===== src/rtl/adc_pkg.sv =====
// Shared constants, state encodings and address-bit helper for the ADC scanner.
package adc_pkg;

    localparam int unsigned FRAME_BITS   = 16;
    localparam int unsigned ADC_BITS     = 12;
    localparam int unsigned ADDR_MSB_BIT = 2;
    localparam int unsigned ADDR_LSB_BIT = 4;
    localparam int unsigned BIT_CNT_W    = $clog2(FRAME_BITS);

    typedef enum logic [1:0] {
        StIdle,
        StGap,
        StShift,
        StStore
    } scan_state_e;

    typedef enum logic {
        PhLowPending,
        PhHighPending
    } sclk_phase_e;

    // Serial address bit for a given frame bit: channel MSB first in bits 2..4, zero elsewhere.
    function automatic logic addr_bit(input logic [2:0] ch, input logic [BIT_CNT_W-1:0] bit_idx);
        logic b;
        b = 1'b0;
        if (bit_idx >= BIT_CNT_W'(ADDR_MSB_BIT) && bit_idx <= BIT_CNT_W'(ADDR_LSB_BIT)) begin
            b = ch[2'(BIT_CNT_W'(ADDR_LSB_BIT) - bit_idx)];
        end
        return b;
    endfunction

endpackage


===== src/rtl/depth_averager.sv =====
// Box-car average of one ADC channel; publishes a zero-extended 12-bit mean per 2^AVG_LOG2 samples.
module depth_averager
    import adc_pkg::*;
#(
    parameter int unsigned DEPTH_CH = 0,
    parameter int unsigned AVG_LOG2 = 4
) (
    input  logic                sys_clk,
    input  logic                reset,
    input  logic                sample_valid,
    input  logic [2:0]          sample_ch,
    input  logic [ADC_BITS-1:0] sample_data,
    output logic [31:0]         raw_depth,
    output logic                depth_valid
);

    localparam int unsigned AccW = ADC_BITS + AVG_LOG2;
    localparam int unsigned CntW = (AVG_LOG2 > 0) ? AVG_LOG2 : 1;
    localparam logic [CntW-1:0] CntLast = CntW'((1 << AVG_LOG2) - 1);

    logic [AccW-1:0]     acc_q;
    logic [AccW-1:0]     sum;
    logic [CntW-1:0]     avg_cnt_q;
    logic [ADC_BITS-1:0] avg;
    logic [ADC_BITS-1:0] raw_depth_q;
    logic                depth_valid_q;
    logic                hit;

    assign hit = sample_valid && (sample_ch == 3'(DEPTH_CH));
    assign sum = acc_q + AccW'(sample_data);
    // Dividing by 2^AVG_LOG2 is taking the top ADC_BITS of the full-width sum.
    assign avg = sum[AccW-1 -: ADC_BITS];

    always_ff @(posedge sys_clk or posedge reset) begin
        if (reset) begin
            acc_q         <= '0;
            avg_cnt_q     <= '0;
            raw_depth_q   <= '0;
            depth_valid_q <= 1'b0;
        end else begin
            depth_valid_q <= 1'b0;
            if (hit) begin
                if (avg_cnt_q == CntLast) begin
                    acc_q         <= '0;
                    avg_cnt_q     <= '0;
                    raw_depth_q   <= avg;
                    depth_valid_q <= 1'b1;
                end else begin
                    acc_q     <= sum;
                    avg_cnt_q <= avg_cnt_q + 1'b1;
                end
            end
        end
    end

    assign raw_depth   = {{(32 - ADC_BITS){1'b0}}, raw_depth_q};
    assign depth_valid = depth_valid_q;

endmodule


===== src/rtl/adc_depth_scanner.sv =====
// Round-robin scanner for an 8-channel 12-bit serial ADC with depth-channel averaging.
module adc_depth_scanner
    import adc_pkg::*;
#(
    parameter int unsigned CLK_DIV    = 25,
    parameter int unsigned NUM_CH     = 8,
    parameter int unsigned DEPTH_CH   = 0,
    parameter int unsigned AVG_LOG2   = 4,
    parameter int unsigned GAP_CYCLES = 4
) (
    input  logic                sys_clk,
    input  logic                reset,
    input  logic                enable,
    output logic                ADC_CS_N,
    output logic                ADC_SCLK,
    output logic                ADC_SADDR,
    input  logic                ADC_SDAT,
    output logic                sample_valid,
    output logic [2:0]          sample_ch,
    output logic [ADC_BITS-1:0] sample_data,
    output logic [31:0]         raw_depth,
    output logic                depth_valid
);

    localparam int unsigned GapW = (GAP_CYCLES > 1) ? $clog2(GAP_CYCLES) : 1;

    scan_state_e          state_q, state_d;
    sclk_phase_e          phase_q;
    logic [7:0]           div_cnt_q;
    logic [GapW-1:0]      gap_cnt_q;
    logic [BIT_CNT_W-1:0] bit_cnt_q;
    // Only the low 12 bits of a frame matter; the four leading zeros shift through and drop out.
    logic [ADC_BITS-1:0]  shreg_q;
    logic [2:0]           addr_ch_q;
    logic [2:0]           prev_ch_q;
    logic                 first_frame_q;
    logic                 cs_n_q;
    logic                 sclk_q;
    logic                 saddr_q;
    logic                 sample_valid_q;
    logic [2:0]           sample_ch_q;
    logic [ADC_BITS-1:0]  sample_data_q;

    logic tick;
    logic gap_load;
    logic gap_done;
    logic frame_done;

    assign tick       = (state_q == StShift) && (div_cnt_q == 8'(CLK_DIV - 1));
    assign gap_done   = (state_q == StGap) && (gap_cnt_q == '0);
    assign frame_done = tick && (phase_q == PhHighPending) &&
                        (bit_cnt_q == BIT_CNT_W'(FRAME_BITS - 1));

    always_comb begin
        state_d  = state_q;
        gap_load = 1'b0;
        unique case (state_q)
            StIdle: begin
                if (enable) begin
                    state_d  = StGap;
                    gap_load = 1'b1;
                end
            end
            StGap: begin
                if (gap_done) state_d = StShift;
            end
            StShift: begin
                if (frame_done) state_d = StStore;
            end
            StStore: begin
                // enable is only honoured here and in idle, so a frame is never cut short.
                if (enable) begin
                    state_d  = StGap;
                    gap_load = 1'b1;
                end else begin
                    state_d = StIdle;
                end
            end
            default: state_d = StIdle;
        endcase
    end

    always_ff @(posedge sys_clk or posedge reset) begin
        if (reset) begin
            state_q <= StIdle;
        end else begin
            state_q <= state_d;
        end
    end

    always_ff @(posedge sys_clk or posedge reset) begin
        if (reset) begin
            phase_q        <= PhLowPending;
            div_cnt_q      <= '0;
            gap_cnt_q      <= '0;
            bit_cnt_q      <= '0;
            shreg_q        <= '0;
            addr_ch_q      <= '0;
            prev_ch_q      <= '0;
            first_frame_q  <= 1'b1;
            cs_n_q         <= 1'b1;
            sclk_q         <= 1'b1;
            saddr_q        <= 1'b0;
            sample_valid_q <= 1'b0;
            sample_ch_q    <= '0;
            sample_data_q  <= '0;
        end else begin
            sample_valid_q <= 1'b0;
            div_cnt_q      <= ((state_q == StShift) && !tick) ? div_cnt_q + 8'd1 : 8'd0;

            if (gap_load) begin
                gap_cnt_q <= GapW'(GAP_CYCLES - 1);
            end else if ((state_q == StGap) && (gap_cnt_q != '0)) begin
                gap_cnt_q <= gap_cnt_q - 1'b1;
            end

            if (gap_done) begin
                cs_n_q    <= 1'b0;
                bit_cnt_q <= '0;
                phase_q   <= PhLowPending;
            end

            if (tick) begin
                if (phase_q == PhLowPending) begin
                    sclk_q  <= 1'b0;
                    saddr_q <= addr_bit(addr_ch_q, bit_cnt_q);
                    phase_q <= PhHighPending;
                end else begin
                    // Rising SCLK is the sample point for DOUT.
                    sclk_q    <= 1'b1;
                    shreg_q   <= {shreg_q[ADC_BITS-2:0], ADC_SDAT};
                    bit_cnt_q <= bit_cnt_q + 1'b1;
                    phase_q   <= PhLowPending;
                    if (frame_done) cs_n_q <= 1'b1;
                end
            end

            if (state_q == StStore) begin
                // The ADC answers one frame late, so the data belongs to the previous address.
                if (!first_frame_q) begin
                    sample_valid_q <= 1'b1;
                    sample_ch_q    <= prev_ch_q;
                    sample_data_q  <= shreg_q;
                end
                first_frame_q <= 1'b0;
                prev_ch_q     <= addr_ch_q;
                addr_ch_q     <= (addr_ch_q == 3'(NUM_CH - 1)) ? 3'd0 : addr_ch_q + 3'd1;
            end
        end
    end

    assign ADC_CS_N     = cs_n_q;
    assign ADC_SCLK     = sclk_q;
    assign ADC_SADDR    = saddr_q;
    assign sample_valid = sample_valid_q;
    assign sample_ch    = sample_ch_q;
    assign sample_data  = sample_data_q;

    depth_averager #(
        .DEPTH_CH (DEPTH_CH),
        .AVG_LOG2 (AVG_LOG2)
    ) u_depth_averager (
        .sys_clk      (sys_clk),
        .reset        (reset),
        .sample_valid (sample_valid_q),
        .sample_ch    (sample_ch_q),
        .sample_data  (sample_data_q),
        .raw_depth    (raw_depth),
        .depth_valid  (depth_valid)
    );

endmodule


===== config.mk =====
export PLATFORM = asap7
export DESIGN_NAME = adc_depth_scanner
export DESIGN_NICKNAME = d
export VERILOG_FILES = /design/src/rtl/adc_pkg.sv /design/src/rtl/depth_averager.sv /design/src/rtl/adc_depth_scanner.sv
export SDC_FILE = /design/constraint.sdc
export NUM_CORES = 1
export LEC_CHECK = 0
export BUFFER_PORTS_ARGS = -buffer_cell BUFx2_ASAP7_75t_R
export CORE_AREA = 1.5 1.5 14.4 11.4
export CORNER = TC
export DETAILED_ROUTE_END_ITERATION = 8
export DIE_AREA = 0 0 15.9 12.9
export GPL_ROUTABILITY_DRIVEN = 0
export PLACE_DENSITY = 0.81
export SETUP_SLACK_MARGIN = 15.0
export SYNTH_ARGS = -nofsm -noshare
export SYNTH_HDL_FRONTEND = slang
export SYNTH_SLANG_ARGS = --single-unit

===== constraint.sdc =====
# times in ps, capacitances in fF
create_clock -name sys_clk -period 386 [get_ports sys_clk]
set_input_delay 0 -clock sys_clk [delete_from_list [all_inputs] [get_ports sys_clk]]
set_output_delay 0 -clock sys_clk [all_outputs]
set_load 2 [all_outputs]

===== asap7_excerpts/config.mk =====
# Some lines of asap7/config.mk
# A value set with ?= is a default, which the design's own settings replace.
export DONT_USE_CELLS          = *x1p*_ASAP7* *xp*_ASAP7*
export DONT_USE_CELLS          += SDF* ICG*
export MIN_ROUTING_LAYER       ?= M2
export MIN_CLK_ROUTING_LAYER   ?= M4
export MAX_ROUTING_LAYER       ?= M7

===== asap7_excerpts/tech.lef =====
# Some lines of asap7/lef/asap7_tech_1x_201209.lef
LAYER M1
  TYPE ROUTING ;
  DIRECTION VERTICAL ;
  PITCH 0.036 ;
  WIDTH 0.018 ;
END M1
LAYER M2
  TYPE ROUTING ;
  DIRECTION HORIZONTAL ;
  WIDTH 0.018 ;
  PITCH 0.045 0.036 ;
END M2
LAYER M3
  TYPE ROUTING ;
  DIRECTION VERTICAL ;
  PITCH 0.036 ;
  WIDTH 0.018 ;
END M3
LAYER M4
  TYPE ROUTING ;
  DIRECTION HORIZONTAL ;
  PITCH 0.048 ;
  WIDTH 0.024 ;
END M4
LAYER M5
  TYPE ROUTING ;
  DIRECTION VERTICAL ;
  PITCH 0.048 ;
  WIDTH 0.024 ;
END M5
LAYER M6
  TYPE ROUTING ;
  DIRECTION HORIZONTAL ;
  PITCH 0.064 ;
  WIDTH 0.032 ;
END M6
LAYER M7
  TYPE ROUTING ;
  DIRECTION VERTICAL ;
  PITCH 0.064 ;
  WIDTH 0.032 ;
  TYPE ROUTING ;
  DIRECTION VERTICAL ;
END M7
# Some lines of asap7/lef/asap7sc7p5t_28_R_1x_220121a.lef
SITE asap7sc7p5t
  CLASS CORE ;
  SIZE 0.054 BY 0.270 ;
END asap7sc7p5t

===== asap7_excerpts/setRC.tcl =====
# Some lines of asap7/setRC.tcl
# kohm/um and fF/um, for estimates until the routed wires are extracted.
set_layer_rc -layer M2 -resistance 4.62311E-02 -capacitance 1.84542E-01
set_layer_rc -layer M3 -resistance 3.63251E-02 -capacitance 1.53955E-01
set_layer_rc -layer M4 -resistance 2.03083E-02 -capacitance 1.89434E-01
set_layer_rc -layer M5 -resistance 1.93005E-02 -capacitance 1.71593E-01
set_layer_rc -layer M6 -resistance 1.18619E-02 -capacitance 1.76146E-01
set_layer_rc -layer M7 -resistance 1.25311E-02 -capacitance 1.47030E-01
set_wire_rc -signal -resistance 3.23151E-02 -capacitance 1.73323E-01
set_wire_rc -clock -resistance 5.13971E-02 -capacitance 1.44549E-01

===== asap7_excerpts/cells.lib =====
/* Parts of the Liberty data used for synthesis and timing (excerpt, values as in the source). It
   holds, for a selection of cell families, the type with the most total area after synthesis of run
   1. It also covers part of the worst setup path after layout of run 1. Delay tables are given for
   some arcs of that path, cut to the rows and columns near its slews and loads. Where several
   tables fit an arc's edges, the slowest sets its delay; tables that set no delay on this path are
   left out. Units and nominal conditions, the same in each file, are given once. Everything else is
   left out. */
/* asap7/lib/NLDM/asap7sc7p5t_AO_RVT_TT_nldm_211120.lib.gz */
library (asap7sc7p5t_AO_RVT_TT_nldm_211120) {
  delay_model : table_lookup;
  capacitive_load_unit (1,ff);
  leakage_power_unit : "1pW";
  time_unit : "1ps";
  voltage_unit : "1V";
  nom_temperature : 25;
  nom_voltage : 0.7;
  operating_conditions (PVT_0P7V_25C) {
    process : 1;
    temperature : 25;
    voltage : 0.7;
  }
  lu_table_template (delay_template_7x7_x1) {
    variable_1 : input_net_transition;
    variable_2 : total_output_net_capacitance;
  }
  cell (AO22x2_ASAP7_75t_R) {
    area : 0.1458;
    pin (Y) {
      direction : output;
      function : "(A1 * A2) + (B1 * B2)";
      timing () {
        related_pin : "B2";
        timing_sense : positive_unate;
        timing_type : combinational;
        when : "(!A1 * A2 * B1)";
        cell_rise (delay_template_7x7_x1) {
          index_1 ("10, 20, 40");
          index_2 ("1.44, 2.88");
          values ( \
            "22.8768, 26.7289", \
            "26.0481, 29.8254", \
            "31.5161, 35.369" \
          );
        }
      }
    }
    pin (A1) {
      direction : input;
      capacitance : 0.510194;
    }
    pin (A2) {
      direction : input;
      capacitance : 0.558678;
    }
    pin (B1) {
      direction : input;
      capacitance : 0.546109;
    }
    pin (B2) {
      direction : input;
      capacitance : 0.584891;
    }
  }
}
/* asap7/lib/NLDM/asap7sc7p5t_INVBUF_RVT_TT_nldm_220122.lib.gz */
library (asap7sc7p5t_INVBUF_RVT_TT_nldm_211120) {
  lu_table_template (delay_template_7x7_x1) {
    variable_1 : input_net_transition;
    variable_2 : total_output_net_capacitance;
  }
  cell (INVx1_ASAP7_75t_R) {
    area : 0.04374;
    pin (Y) {
      direction : output;
      function : "!A";
      timing () {
        related_pin : "A";
        timing_sense : negative_unate;
        timing_type : combinational;
        cell_rise (delay_template_7x7_x1) {
          index_1 ("10, 20, 40, 80");
          index_2 ("2.88, 5.76");
          values ( \
            "17.3129, 28.738", \
            "21.1646, 32.4575", \
            "28.2361, 39.9619", \
            "38.7407, 54.3196" \
          );
        }
      }
    }
    pin (A) {
      direction : input;
      capacitance : 0.619928;
    }
  }
}
/* asap7/lib/NLDM/asap7sc7p5t_OA_RVT_TT_nldm_211120.lib.gz */
library (asap7sc7p5t_OA_RVT_TT_nldm_211120) {
  lu_table_template (delay_template_7x7_x1) {
    variable_1 : input_net_transition;
    variable_2 : total_output_net_capacitance;
  }
  cell (OA21x2_ASAP7_75t_R) {
    area : 0.10206;
    leakage_power () {
      value : 177.822;
    }
    pin (Y) {
      direction : output;
      function : "(A1 * B) + (A2 * B)";
      timing () {
        related_pin : "A1";
        timing_sense : positive_unate;
        timing_type : combinational;
        cell_fall (delay_template_7x7_x1) {
          index_1 ("20, 40, 80");
          index_2 ("2.88, 5.76");
          values ( \
            "31.1131, 36.8611", \
            "35.7356, 41.5246", \
            "42.8197, 48.804" \
          );
        }
      }
    }
    pin (A1) {
      direction : input;
      capacitance : 0.554684;
    }
    pin (A2) {
      direction : input;
      capacitance : 0.584891;
    }
    pin (B) {
      direction : input;
      capacitance : 0.572654;
    }
  }
}
/* asap7/lib/NLDM/asap7sc7p5t_SEQ_RVT_TT_nldm_220123.lib */
library (asap7sc7p5t_SEQ_RVT_TT_nldm_220123) {
  lu_table_template (delay_template_7x7) {
    variable_1 : input_net_transition;
    variable_2 : total_output_net_capacitance;
  }
  cell (DFFASRHQNx1_ASAP7_75t_R) {
    area : 0.37908;
    leakage_power () {
      value : 288.555;
    }
    pin (QN) {
      direction : output;
      function : "IQN";
      timing () {
        related_pin : "CLK";
        timing_sense : non_unate;
        timing_type : rising_edge;
        cell_fall (delay_template_7x7) {
          index_1 ("10, 20, 40, 80");
          index_2 ("1.44, 2.88, 5.76");
          values ( \
            "59.8579, 68.9454, 82.3745", \
            "63.2169, 72.3062, 85.7377", \
            "68.8819, 77.9739, 91.4094", \
            "77.1001, 86.1947, 99.6339" \
          );
        }
      }
    }
    pin (CLK) {
      direction : input;
      capacitance : 0.462899;
    }
    pin (D) {
      direction : input;
      capacitance : 0.561679;
    }
    pin (RESETN) {
      direction : input;
      capacitance : 0.73979;
    }
    pin (SETN) {
      direction : input;
      capacitance : 1.07945;
    }
    ff (IQN,IQNN) {
      clear : "!SETN";
      clocked_on : "CLK";
      next_state : "!D";
      preset : "!RESETN";
    }
  }
}
/* asap7/lib/NLDM/asap7sc7p5t_SIMPLE_RVT_TT_nldm_211120.lib.gz */
library (asap7sc7p5t_SIMPLE_RVT_TT_nldm_211120) {
  lu_table_template (delay_template_7x7_x1) {
    variable_1 : input_net_transition;
    variable_2 : total_output_net_capacitance;
  }
  cell (FAx1_ASAP7_75t_R) {
    area : 0.20412;
    pin (CON) {
      direction : output;
      function : "(!A * !B) + (!A * !CI) + (!B * !CI)";
      timing () {
        related_pin : "A";
        timing_sense : negative_unate;
        timing_type : combinational;
        when : "(!B * CI)";
        cell_fall (delay_template_7x7_x1) {
          index_1 ("20, 40, 80");
          index_2 ("1.44, 2.88, 5.76");
          values ( \
            "22.9261, 31.3277, 47.9456", \
            "27.4998, 36.1978, 52.8361", \
            "34.4601, 44.5073, 62.4114" \
          );
        }
      }
    }
    pin (SN) {
      direction : output;
      function : "(A * B * !CI) + (A * !B * CI) + (!A * B * CI) + (!A * !B * !CI)";
    }
    pin (A) {
      direction : input;
      capacitance : 1.82696;
    }
    pin (B) {
      direction : input;
      capacitance : 1.99671;
    }
    pin (CI) {
      direction : input;
      capacitance : 1.49446;
    }
  }
  cell (NAND2x1_ASAP7_75t_R) {
    area : 0.08748;
    leakage_power () {
      value : 91.2355;
    }
    pin (Y) {
      direction : output;
      function : "(!A) + (!B)";
    }
    pin (A) {
      direction : input;
      capacitance : 0.990183;
    }
    pin (B) {
      direction : input;
      capacitance : 0.990331;
    }
  }
  cell (XNOR2x1_ASAP7_75t_R) {
    area : 0.17496;
    pin (Y) {
      direction : output;
      function : "(A * B) + (!A * !B)";
      timing () {
        related_pin : "B";
        timing_sense : negative_unate;
        timing_type : combinational;
        when : "!A";
        cell_rise (delay_template_7x7_x1) {
          index_1 ("10, 20");
          index_2 ("0.72, 1.44, 2.88");
          values ( \
            "11.5028, 14.4283, 20.1253", \
            "13.9732, 17.0987, 22.7931" \
          );
        }
      }
    }
    pin (A) {
      direction : input;
      capacitance : 1.51956;
    }
    pin (B) {
      direction : input;
      capacitance : 1.51635;
    }
  }
}

==> Word level (Yosys, flattened, before mapping) <==
Index checks and enable logic that the tools add are counted.
{ "classes": {"n_eq_ne": 10, "reduce_logical": 21, "n_addsub": 7, "order_cmp": 3, "n_bitwise": 2, "n_mux": 31} }
{ "ops": {"columns": ["op", "count"], "rows": [
  ["1-bit two-way mux", 17],
  ["16-bit by 12-bit adder with 16-bit output", 1],
  ["16-bit two-way mux", 1],
  ["4-bit two-way mux", 4],
  ["2-bit two-way mux", 5],
  ["4-bit by 1-bit adder with 4-bit output (second input constant)", 2],
  ["8-bit by 1-bit adder with 8-bit output (second input constant)", 1],
  ["4-bit == test (second input constant)", 2],
  ["8-bit by 5-bit == test with 1-bit output (second input constant)", 1],
  ["1-bit logical AND", 8],
  ["8-bit two-way mux", 1],
  ["2-bit one-hot mux with 4 select lines", 1],
  ["2-bit AND reduction", 4],
  ["2-bit != test (second input constant)", 3],
  ["2-bit nonzero test", 3],
  ["2-bit == test (second input constant)", 2],
  ["4-bit by 2-bit greater-or-equal comparator with 1-bit output (second input constant)", 1],
  ["4-bit by 3-bit <= comparator with 1-bit output (second input constant)", 1],
  ["2-bit zero test", 2],
  ["3-bit by 1-bit adder with 3-bit output (second input constant)", 1],
  ["3-bit == test (second input constant)", 1],
  ["3-bit zero test", 1],
  ["2-bit by 3-bit < comparator with 1-bit output (second input constant)", 1],
  ["3-bit two-way mux", 1],
  ["8 further kinds", 9]
]} }
{ "word_totals": {"word_cells": 93, "regBits": 88} }

==> Logic depth before layout (Yosys ltp) <==
Gate-level depths: netlist of run 1.
{ "depth": {"depth_word": 7, "mapped_depth": 9, "depth_no_buf": 9} }

==> Cells and area by module <==
From an unflattened synthesis of run 1, not the netlist that was laid out.
{ "hier_totals": {"cells_unflattened": 508, "area_unflattened_um2": 73.644} }
{ "by_module_without_submodules": {"columns": ["module", "cells_per_inst", "n_inst", "seq_area_each_um2", "area_each_um2"], "rows": [
  ["adc_depth_scanner", 242, 1, 20.849, 38.127],
  ["depth_averager", 266, 1, 12.510, 35.517]
]} }

==> Worst setup path before layout of run 1 <==
Ideal clock, no wire load.
{ "synth_path": {"path_kind": "reg-to-reg", "start": "register sample_data_q[0] (netlist: sample_data[0])", "end": "register u_depth_averager.acc_q[14]", "setup_time_ps": 18.9, "path_stages_with_launch": 10, "t_required_ps": 367.1, "arrival_ps": 325.9, "period_less_slack_ps": 344.8, "path_slack_ps": 41.2, "n_path_buf": 0, "cell_sequence": "DFFASRHQNx1 -> NOR2x1 -> FAx1 -> MAJx2 -> OA211x2 -> OA31x2 -> OA21x2 -> OR3x1 -> XNOR2x1 -> AO22x2"} }
{ "synth_via": {"elab_chain_cells": 2} }
{ "synth_lines": {"columns": ["element", "line", "source"], "rows": [
  ["start, declared", "adc_depth_scanner.sv:42", "logic [ADC_BITS-1:0] sample_data_q;"],
  ["start signal, assigned", "adc_depth_scanner.sv:143", "sample_data_q <= shreg_q;"],
  ["16-bit by 12-bit adder with 16-bit output", "depth_averager.sv:30", "assign sum = acc_q + AccW'(sample_data);"],
  ["16-bit two-way mux", "depth_averager.sv:43", "if (avg_cnt_q == CntLast) begin"],
  ["end signal, assigned", "depth_averager.sv:49", "acc_q <= sum;"],
  ["end, declared", "depth_averager.sv:21", "logic [AccW-1:0] acc_q;"]
]} }
No other way between the ends.
A chain may end at the register's enable or synchronous reset.

==> Worst setup path in the final report of run 1 <==
{ "layout_path": {"start": "register sample_data_q[1] (netlist: sample_data[1])", "end": "register u_depth_averager.acc_q[14]"} }
Same word-level chain as after synthesis.

==> Cells and area after synthesis of run 1, for the excerpt's cell types <==
{ "synth_cell_usage": {"columns": ["lib_cell", "count", "total_area_um2"], "rows": [
  ["DFFASRHQNx1", 88, 33.359],
  ["NAND2x1", 48, 4.199],
  ["OA21x2", 39, 3.980],
  ["INVx1", 50, 2.187],
  ["XNOR2x1", 4, 0.700],
  ["AO22x2", 2, 0.292],
  ["FAx1", 1, 0.204],
  ["other types (36)", 266, 28.416],
  ["all cells", 498, 73.337]
]} }

==> Cell delays on the worst setup path of the routed design of run 1 <==
Extracted parasitics: loads include the wires, and delays are computed at the effective capacitance, not at the whole load.
{ "layout_launch": {"path_kind": "reg-to-reg", "launch_clock_arrival_ps": 64.0} }
{ "layout_arcs": {"columns": ["lib_cell", "pins", "edges", "input_wire_delay_ps", "input_slew_ps", "fanout", "output_load_fF", "cell_delay_ps"], "rows": [
  ["DFFASRHQNx1", "CLK->QN", "rise->fall", 0.0, 25.8, 3, 1.88, 67.6],
  ["INVx1", "A->Y", "fall->rise", 0.1, 31.5, 3, 3.32, 26.8],
  ["FAx1", "A->CON", "rise->fall", 0.4, 36.1, 2, 2.36, 32.0],
  ["MAJx2", "C->Y", "fall->fall", 0.2, 43.9, 2, 1.57, 37.9],
  ["OA211x2", "A2->Y", "fall->fall", 0.1, 13.5, 2, 2.23, 36.0],
  ["OA31x2", "A2->Y", "fall->fall", 0.2, 18.3, 4, 3.59, 32.0],
  ["OA21x2", "A1->Y", "fall->fall", 0.2, 21.2, 4, 3.43, 32.4],
  ["OR3x1", "C->Y", "fall->fall", 0.3, 18.5, 1, 1.61, 35.1],
  ["XNOR2x1", "B->Y", "fall->rise", 0.1, 19.7, 2, 1.30, 16.4],
  ["AO22x2", "B2->Y", "rise->rise", 0.1, 21.9, 1, 0.61, 24.4]
]} }
{ "layout_path_end": {"arrival_ps": 406.1, "t_required_ps": 433.2, "path_slack_ps": 27.1} }

==> metrics.md, run 1 <==
| Metric | Value |
|---|---|
| Horiz. Die Dim | 15.9 µm |
| Ys async rst share | 100% |
| I/O Buffers | 35 |
| Fin crit period | 359 ps |
| Synth-to-layout area growth | 12.2% |
| Via density | 6.73 |
| Crit path capture type | register |
| Slew Limit Fails | 0 |
| Fin crit share | 93.0% |
| Io pins | 56 |
| Mean Syn Cell Area | 0.147 µm² |
| TritonRoute pass-1 iters | 3 |
| Hold Fails Final Rpt | 0 |
| Grt ovf | 0 |
| Placement Rows | 36 |
| Stages on worst setup path | 9 |
| R2R Setup Slk | 27 ps |
| Post-synth top area share | 45.5% |
| Share of layout cells above drive strength 1 | 32.9% |
| Largest net degree at the start of global routing | 65 |
| Number of global-route vias before repair | 4308 |
| Delay-heaviest family, CP | compound AO/OA/AOI/OAI gates |
| Worst min path class | primary input to register |
| CP Buf/Inv Count | 1 |
| CTS tree | done |
| CP max stage cell | DFFASRHQNx1 |
| CTS clk-pin slew, worst paths | 27 ps |
| Register area share after synthesis | 45.5% |
| Worst slew margin | 52.3% |
| Die area | 205 µm² |
| CP startpoint | sample_data[1]$_DFFE_PP0P_ |
| Final setup viols | 0 |
| Max Clock Freq | 2790 MHz |
| Synth area leader | DFFASRHQNx1 |
| Inserted Clock Buffers | 9 |
| Die height | 12.9 µm |
| Post-DRT Antenna Nets | 0 |
| Placeable Area | 125 µm² |
| Top_reg_cell synth | DFFASRHQNx1 |
| Slew @ Worst Pin | 153 ps |
| Yosys warning count | 1 |
| P_leak | 59.1 nW |
| Mapped cell area | 73.3 µm² |
| Data required time of the worst path | 433 ps |
| DP Wirelength | 919 µm |
| Crit Path Class | register to register |
| M3 wire len | 622 µm |
| Pwr Total | 1.09 mW |
| CP Launch Type | register |
| # nets final | 631 |
| Worst skew pair latency | 65 ps |
| Pwr dens | 13200 nW/µm² |
| GRT Total Usage | 7.54% |
| Antenna fix cells | 0 |
| Worst path max stage delay | 68 ps |
| Outcome | finished, final reports clean |
| CP Capture Point | u_depth_averager.acc_q[14]$_DFFE_PP0P_ |
| WL M4 | 120 µm |
| Critical Path Fanout Max | 4 |
| Vias | 4723 |
| Most common cell in the synthesized netlist | DFFASRHQNx1 |
| Total Wirelength | 1.23 mm |
| Critical Path AT | 406 ps |
| Worst Reg-to-Reg Cells | 9 |
| Clock Sinks | 88 |
| RSZ-0062 raised after global routing | no |
| CP cell instances | INVx1 > FAx1 > MAJx2 > OA211x2 > OA31x2 > OA21x2 > OR3x1 > XNOR2x1 > AO22x2 |
| Fin Clk Skew | 4.48 ps |
| Wire length on M2 | 460 µm |
| Bufs on Longest Clock Path | 2 |
| Placed Cells | 674 |
| Layout Cells excl Fill | 702 |
| Post-synth top cells | DFFASRHQNx1 (88), INVx1 (50), NAND2x1 (48) |
| Post-CTS Resized | 0 |
| Crit Reg-Reg Startpoint | sample_data[1]$_DFFE_PP0P_ |
| Root Buffer | BUFx4 |
| R2r endpoint | u_depth_averager.acc_q[14]$_DFFE_PP0P_ |
| Initial Util | 58.7% |
| Peak VDD IR | 0.00333 V |
| Initial drt markers | 127 |
| # DRC | 0 |
| First-pass GRT wire length | 2.03 mm |
| Number of max-cap violations | 0 |
| Setup_tns | 0 ps |
| Top cells by area, synth | DFFASRHQNx1 (45%), NAND2x1 (5.7%), OA21x2 (5.4%) |
| Distinct cells, synth | 43 |
| Htree depth | 3 |
| Avg WL per Cell | 1.76 µm |
| Synthesized flop and latch total | 88 |
| Syn Inst Count | 498 |
| Final hold slack | 3.58 ps |
-- stage by stage --
step,setup slack [ps],area (µm²),util (%)
floorplan,41.2,78.0,-
global placement,35.3,79.6,63.7
detailed placement,26.6,79.6,63.7
CTS,22.1,82.0,65.7
global route,19.1,82.3,65.9
finish,27.1,82.3,65.9
-- kinds of logic (layout without fill, tap and decap cells) --
| logic type | after synthesis | in the layout | share of synthesized area, % |
|---|---|---|---|
| xor+xnor | 37 | 37 | 8.17 |
| buf+inv | 96 | 122 | 8.19 |
| simple gates | 154 | 154 | 18.9 |
| flops | 88 | 88 | 45.5 |
| other cells | 2 | 108 | 0.119 |
| compound gates | 111 | 111 | 17.3 |
| fa+ha+maj | 10 | 10 | 1.89 |
-- state kept, by name, indices dropped and copies added (netlist names), 2 cells and up --
name	count
prev_ch_q	3
gap_cnt_q	2
u_depth_averager.acc_q	16
sample_ch	3
div_cnt_q	8
u_depth_averager.avg_cnt_q	4
state_q	2
bit_cnt_q	4
sample_data	12
addr_ch_q	3
u_depth_averager.raw_depth_q	12
shreg_q	12
-- repair_timing --
action,4_1_cts,5_1_grt
endpoints found under the setup margin,0,2
setup buffers,0,3
hold buffers,10,0
endpoints found under the hold margin,28,0
-- routing by layer --
metal  global-route usage (%)  up-vias  share of wire, %
M1                          -     1756                 -
M2                       17.6     2648                37
M3                       15.3      272                50
M4                       2.29       47               9.7
M5                       1.76        0               2.4
M6                          0        0                 0
M7                          0        -                 0
-- cells in the final DEF, fill, tap and decap left out, types with 18 or more instances in the layout --
cell type,count
AOI21x1,18
DFFASRHQNx1,88
AND3x1,30
BUFx2,46
AND2x2,19
INVx1,49
TIELOx1,20
OA21x2,39
TIEHIx1,88
NAND2x1,48
-- cell type report --
cell class	instances	area (µm²)
Fill cell	642	42.6
Multi-Input combinational cell	312	33.9
Sequential cell	88	33.4
Tie cell	108	4.72
Timing Repair Buffer	55	4.21
Inverter	52	2.33
Tap cell	72	2.10
Clock buffer	12	1.37
Clock inverter	3	0.306
-- worst min-delay path: stages --
cell,delay [ps]
BUFx2,15
BUFx2,18
BUFx2,19
AO21x1,20
OA21x2,15
-- power by group --
part | total, mW | leakage [nW] | internal (mW) | switching (mW)
logic | 0.553 | 43.6 | 0.288 | 0.265
registers | 0.374 | 13.5 | 0.282 | 0.0920
clock network | 0.161 | 2.07 | 0.0688 | 0.0924
-- worst min-delay path by stage --
stage | startpoint | end | cells after the start
floorplan | ADC_SDAT | shreg_q[0]$_DFFE_PP0P_ | 1
global placement | ADC_SDAT | shreg_q[0]$_DFFE_PP0P_ | 2
global route | enable | gap_cnt_q[1]$_DFFE_PP0P_ | 5
detailed placement | ADC_SDAT | shreg_q[0]$_DFFE_PP0P_ | 2
finish | enable | gap_cnt_q[1]$_DFFE_PP0P_ | 5
CTS | enable | gap_cnt_q[1]$_DFFE_PP0P_ | 5
Power figures use the tool's default switching activity.
==> run 2: changes to the inputs <==
- ABC_AREA: unset -> 1
- CORE_AREA: 1.5 1.5 14.4 11.4 -> 1.5 1.5 14.8 11.7
- DIE_AREA: 0 0 15.9 12.9 -> 0 0 16.3 13.2
==> metrics.md, run 2 <==
| Metric | Value |
|---|---|
| Outcome | finished, final reports clean |
| Core Util, Final | 65.7% |
| Main combinational cell family by area after synthesis | simple AND/OR/NAND/NOR gates |
| Initial drt markers | 112 |
| # nets final | 705 |
| Grt ovf | 0 |
| I/O Buffers | 35 |
| Layout Cells excl Fill | 779 |
| Synthesized flop and latch total | 88 |
| Share of layout cells above drive strength 1 | 19.7% |
| Via density | 6.47 |
| Data required time of the worst path | 433 ps |
| CTS clk-pin slew, worst paths | 27 ps |
| Number of max-cap violations | 0 |
| Post-CTS setup buffers | 0 |
| First-pass GRT wire length | 2.29 mm |
| M3 global-route usage | 15.4% |
| Placement Rows | 37 |
| Sequential Power Share | 40.4% |
| Die height | 13.2 µm |
| Syn Inst Count | 571 |
| Avg WL per Cell | 1.75 µm |
| RSZ-0062 raised after global routing | no |
| Largest register FFs | 16 |
| Total Wirelength | 1.36 mm |
| Yosys warning count | 1 |
| Multi-input logic area | 37.3 µm² |
| Placeable Area | 133 µm² |
| Worst min path class | primary input to register |
| Peak VDD IR | 0.00271 V |
| Clock power share | 28.6% |
| GR M4 Demand/Resource | 2.91% |
| Crit path capture type | register |
| Grt M2 use | 19.4% |
| CP cell instances | INVx1 > FAx1 > INVx1 > NAND2x1 > AOI21x1 > OAI21x1 > NAND2x2 > OAI21x1 |
| CP Launch Type | register |
| Slew @ Worst Pin | 154 ps |
| Top cells by area, synth | DFFASRHQNx1 (43%), NOR2x1 (9.8%), OAI21x1 (6.6%) |
| Dpl ws | 76.3 ps |
| Htree depth | 3 |
| Worst slew margin | 51.9% |
| Pwr dens | 6760 nW/µm² |
| Critical Path Fanout Max | 5 |
| Simple-Gate Fraction of Synth Area | 23.1% |
| Io pins | 56 |
| Vias | 5040 |
| Post-synth top cells | DFFASRHQNx1 (88), NOR2x1 (88), INVx1 (86) |
| Sw Ratio | 38.9% |
| TritonRoute pass-1 iters | 3 |
| Crit Path Class | register to register |
| Complex-gate fraction of the synthesized area | 17.1% |
| Die area | 215 µm² |
| P_leak | 62.4 nW |
| Delay-heaviest family, CP | flip-flops |
| Horiz. Die Dim | 16.3 µm |
| Worst skew pair latency | 66 ps |
| Max Clock Freq | 3220 MHz |
| Worst path max stage delay | 84 ps |
| Final setup viols | 0 |
| Ys async rst share | 100% |
| Fill cells | 658 |
| Number of global-route vias before repair | 4696 |
| Placed Cells | 753 |
| Largest net degree at the start of global routing | 33 |
| Slew Limit Fails | 0 |
| Mean Syn Cell Area | 0.137 µm² |
| Biggest register | u_depth_averager.acc_q |
| GRT Total Usage | 8.09% |
| CP max stage cell | DFFASRHQNx1 |
| Distinct cells, synth | 39 |
| Setup ws final | 75.5 ps |
| Fin crit share | 80.4% |
| Synth-to-layout area growth | 11.5% |
| Hold Fails Final Rpt | 0 |
| Register area share after synthesis | 42.7% |
| Synth area leader | DFFASRHQNx1 |
| Critical Path AT | 358 ps |
| Mapped cell area | 78.2 µm² |
| XOR/XNOR Fraction of Synth Area | 7.20% |
| DP Wirelength | 1.07 mm |
| Initial Util | 58.9% |
| Combinational power share | 31.0% |
| P_sw | 229 µW |
| Post-DRT Antenna Nets | 0 |
| Power Internal | 360 µW |
| FF+latch area | 33.4 µm² |
| Clock Sinks | 88 |
| Fin Clk Skew | 4.62 ps |
| Fin crit period | 310 ps |
| CTS tree | done |
| Bufs on Longest Clock Path | 2 |
| CP Buf/Inv Count | 2 |
| Setup_tns | 0 ps |
| Busiest layer in global routing | M2 |
| Post-synthesis adder-cell area fraction | 0.261% |
| Antenna fix cells | 0 |
| Inserted Clock Buffers | 9 |
| Most frequent cells in the layout | DFFASRHQNx1 (88), TIEHIx1 (88), NOR2x1 (88) |
| # DRC | 0 |
| Post-synth top area share | 42.7% |
| Top_reg_cell synth | DFFASRHQNx1 |
| Root Buffer | BUFx4 |
-- run 2: cell type report --
type | count | share of cell area (%)
Clock inverter | 3 | 0.318
Timing Repair Buffer | 49 | 4.16
Clock buffer | 13 | 1.77
Inverter | 93 | 4.85
Tap cell | 74 | 2.47
Tie cell | 108 | 5.42
Multi-Input combinational cell | 351 | 42.8
Sequential cell | 88 | 38.2
-- run 2: path summary, 6_finish.rpt --
path	from	endpoint	slack, ps	cells after the start
worst max-delay path	sample_data[1]$_DFFE_PP0P_	u_depth_averager.acc_q[14]$_DFFE_PP0P_	76	8
worst min-delay path	enable	gap_cnt_q[1]$_DFFE_PP0P_	8	5
worst max register to register	sample_data[1]$_DFFE_PP0P_	u_depth_averager.acc_q[14]$_DFFE_PP0P_	76	8
worst min register to register	ADC_SADDR$_DFFE_PP0P_	ADC_SADDR$_DFFE_PP0P_	57	1
max in group asynchronous	reset	sample_data[11]$_DFFE_PP0P_	260	6
min in group asynchronous	reset	u_depth_averager.acc_q[7]$_DFFE_PP0P_	14	5
-- run 2: stage by stage --
stage	total power [mW]	hold slack [ps]	area, µm²
2_1_floorplan	0.401	7.90	82.8
5_1_grt	0.612	4.19	87.2
6_report	0.589	8.33	87.2
3_5_place_dp	0.424	25.2	84.7
4_1_cts	0.592	6.19	87.2
3_3_place_gp	0.420	25.3	84.7
-- run 2: logic make-up (layout without fill, tap and decap cells) --
logic type	after synthesis	count (layout)
AND/OR/NAND/NOR	191	191
buffers and inverters	130	158
AO/OA/AOI/OAI	124	124
flip-flops	88	88
XOR/XNOR	35	35
other	2	108
adder cells (fa/ha/maj)	1	1
-- run 2: worst min-delay path: stages --
cell	delay [ps]
BUFx2	15
BUFx2	17
BUFx2	17
AND3x1	19
OA21x2	24
-- run 2: power by group through the flow --
stage | logic [mW] | clock network, mW | registers, mW
floorplan | 0.160 | 0 | 0.241
finish | 0.183 | 0.169 | 0.238
global placement | 0.177 | 0 | 0.243
CTS | 0.182 | 0.171 | 0.238
detailed placement | 0.180 | 0 | 0.244
global route | 0.192 | 0.179 | 0.240
-- run 2: per-layer routing --
layer / wire, µm / vias to the layer above / part of all wire, %
M1: - / 1905 / -
M2: 522 / 2787 / 38
M3: 650 / 311 / 48
M4: 157 / 37 / 12
M5: 32 / 0 / 2.3
M6: 0 / 0 / 0
M7: 0 / - / 0
-- run 2: repair_timing --
action,CTS,global route
resized for setup,0,0
hold buffers,10,0
endpoints found under the hold margin,37,0
==> run 3: changes to the inputs <==
- clock period: 386 -> 290 ps (I/O delays scaled with it)
==> metrics.md, run 3 (synthesis results as in run 2) <==
| Metric | Value |
|---|---|
| Vias | 5321 |
| Antenna fix cells | 0 |
| Wire length on M2 | 548 µm |
| Placed Cells | 771 |
| Multi-input logic area | 37.8 µm² |
| Cell mode on critical path | NAND2x1 |
| CTS clk-pin slew, worst paths | 26 ps |
| Avg WL per Cell | 1.74 µm |
| Htree depth | 3 |
| GRT Total Usage | 8.25% |
| CP Buf/Inv Count | 0 |
| Slew @ Worst Pin | 82.2 ps |
| Max Clock Freq | 3640 MHz |
| Worst min path class | primary input to register |
| Root Buffer | BUFx4 |
| Most frequent cells in the layout | DFFASRHQNx1 (88), TIEHIx1 (88), INVx1 (83) |
| CTS tree | done |
| Initial drt markers | 141 |
| Layout Cells excl Fill | 827 |
| Crit Reg-Reg Startpoint | u_depth_averager.acc_q[8]$_DFFE_PP0P_ |
| Placement Rows | 37 |
| Grt ovf | 0 |
| Final setup viols | 0 |
| Slew Limit Fails | 0 |
| Final hold slack | 9.17 ps |
| M3 wire len | 717 µm |
| Clock Sinks | 88 |
| Horiz. Die Dim | 16.3 µm |
| Biggest register | u_depth_averager.acc_q |
| R2r endpoint | u_depth_averager.acc_q[13]$_DFFE_PP0P_ |
| P_leak | 72.7 nW |
| Via density | 6.43 |
| CP Launch Type | register |
| Inserted Clock Buffers | 9 |
| # nets final | 755 |
| Io pins | 56 |
| CP max stage cell | DFFASRHQNx1 |
| TritonRoute pass-1 iters | 4 |
| Data required time of the worst path | 337 ps |
| Worst Reg-to-Reg Cells | 8 |
| Delay-heaviest family, CP | flip-flops |
| Outcome | finished, final reports clean |
| Largest net degree at the start of global routing | 39 |
| Stages on worst setup path | 8 |
| Crit Path Class | register to register |
| Worst path max stage delay | 83 ps |
| Fin Clk Skew | 6.24 ps |
| Fin crit period | 275 ps |
| Die area | 215 µm² |
| Setup_tns | 0 ps |
| I/O Buffers | 35 |
| Number of max-cap violations | 0 |
| Placed Instance Area | 86.4 µm² |
| Peak VDD IR | 0.00342 V |
| Die height | 13.2 µm |
| # DRC | 0 |
| Placeable Area | 133 µm² |
| Crit path capture type | register |
| CP startpoint | u_depth_averager.acc_q[8]$_DFFE_PP0P_ |
| Fill cells | 664 |
| WL M4 | 147 µm |
| DP Wirelength | 1.08 mm |
| Pwr dens | 8570 nW/µm² |
| Initial Util | 58.9% |
| Post-Layout Inst Area | 92.0 µm² |
| Critical Path Fanout Max | 5 |
| Share of layout cells above drive strength 1 | 26.4% |
| RSZ-0062 raised after global routing | yes |
| Worst slew margin | 74.3% |
| Fin crit share | 94.8% |
| CP cell instances | XNOR2x2 > NOR2x2 > NAND2x1 > NOR2x1 > NAND2x1 > NAND2x1 > XOR2x2 > OAI21x1 |
| Worst skew pair latency | 68 ps |
| Largest register FFs | 16 |
| Synth-to-layout area growth | 17.6% |
| Total Wirelength | 1.44 mm |
| FF+latch area | 33.4 µm² |
| Number of global-route vias before repair | 4709 |
| Critical Path AT | 321 ps |
| Post-DRT Antenna Nets | 0 |
| Bufs on Longest Clock Path | 2 |
| Hold Fails Final Rpt | 0 |
| First-pass GRT wire length | 2.33 mm |
| CP Capture Point | u_depth_averager.acc_q[13]$_DFFE_PP0P_ |
| R2R Setup Slk | 15 ps |
==> run 3: cell count changes in the layout (fill, tap and decap cells not counted), sizes merged <==
cell,before,now
BUF,62,109
INV,96,97
==> run 3: what timing repair did <==
action,4_1_cts,5_1_grt
hold endpoints to repair,42,0
pin swaps,9,18
hold buffers,10,0
gates cloned,0,0
endpoints found under the setup margin,17,30
resized for setup,1,10
setup buffers,20,12
==> run 3: power breakdown <==
group	total (mW)	internal (mW)	switching (mW)	leakage, nW
Combinational	0.271	0.116	0.154	58.0
Sequential	0.316	0.282	0.0340	12.8
Clock	0.202	0.0780	0.124	1.82
==> run 3: worst min-delay path by stage <==
stage | to | slack (ps) | cells past startpoint | start
after floorplan | shreg_q[0]$_DFFE_PP0P_ | 8 | 1 | ADC_SDAT
after global placement | u_depth_averager.raw_depth_q[9]$_DFFE_PP0P_ | 22 | 2 | reset
after detailed placement | u_depth_averager.raw_depth_q[9]$_DFFE_PP0P_ | 23 | 2 | reset
after CTS | gap_cnt_q[1]$_DFFE_PP0P_ | 5 | 5 | enable
after global routing | gap_cnt_q[1]$_DFFE_PP0P_ | 3 | 5 | enable
final | gap_cnt_q[1]$_DFFE_PP0P_ | 9 | 5 | enable
==> run 3: area by class of cell <==
type | count | share of cell area (%)
Sequential cell | 88 | 36.3
Clock buffer | 10 | 1.22
Inverter | 93 | 4.63
Tap cell | 74 | 2.35
Multi-Input combinational cell | 351 | 41.1
Tie cell | 108 | 5.14
Clock inverter | 4 | 0.396
Timing Repair Buffer | 99 | 8.89
==> run 3: worst register-to-register path, stage delays in order, from the launching register on <==
cell and delay (ps):
DFFASRHQNx1 83, XNOR2x2 46, NOR2x2 17, NAND2x1 20, NOR2x1 18, NAND2x1 15
NAND2x1 12, XOR2x2 31, OAI21x1 13
==> run 3: metrics by stage <==
step                      setup slack [ps]  utilization (%)  power, mW
final                                 15.2             69.3      0.789
after floorplan                       4.51                -      0.533
after global placement                10.8             65.1      0.566
after CTS                             15.4             68.2      0.779
after global routing                  6.76             69.3      0.819
after detailed placement              9.09             65.1      0.571
==> run 3: routing by layer <==
layer	share of wire (%)	track usage, %	vias to the layer above
M2	38	19.8	2967
M4	10	2.96	38
M7	0	0	-
M6	0	0	0
M3	50	16.0	313
M1	-	-	2003
M5	1.9	1.61	0
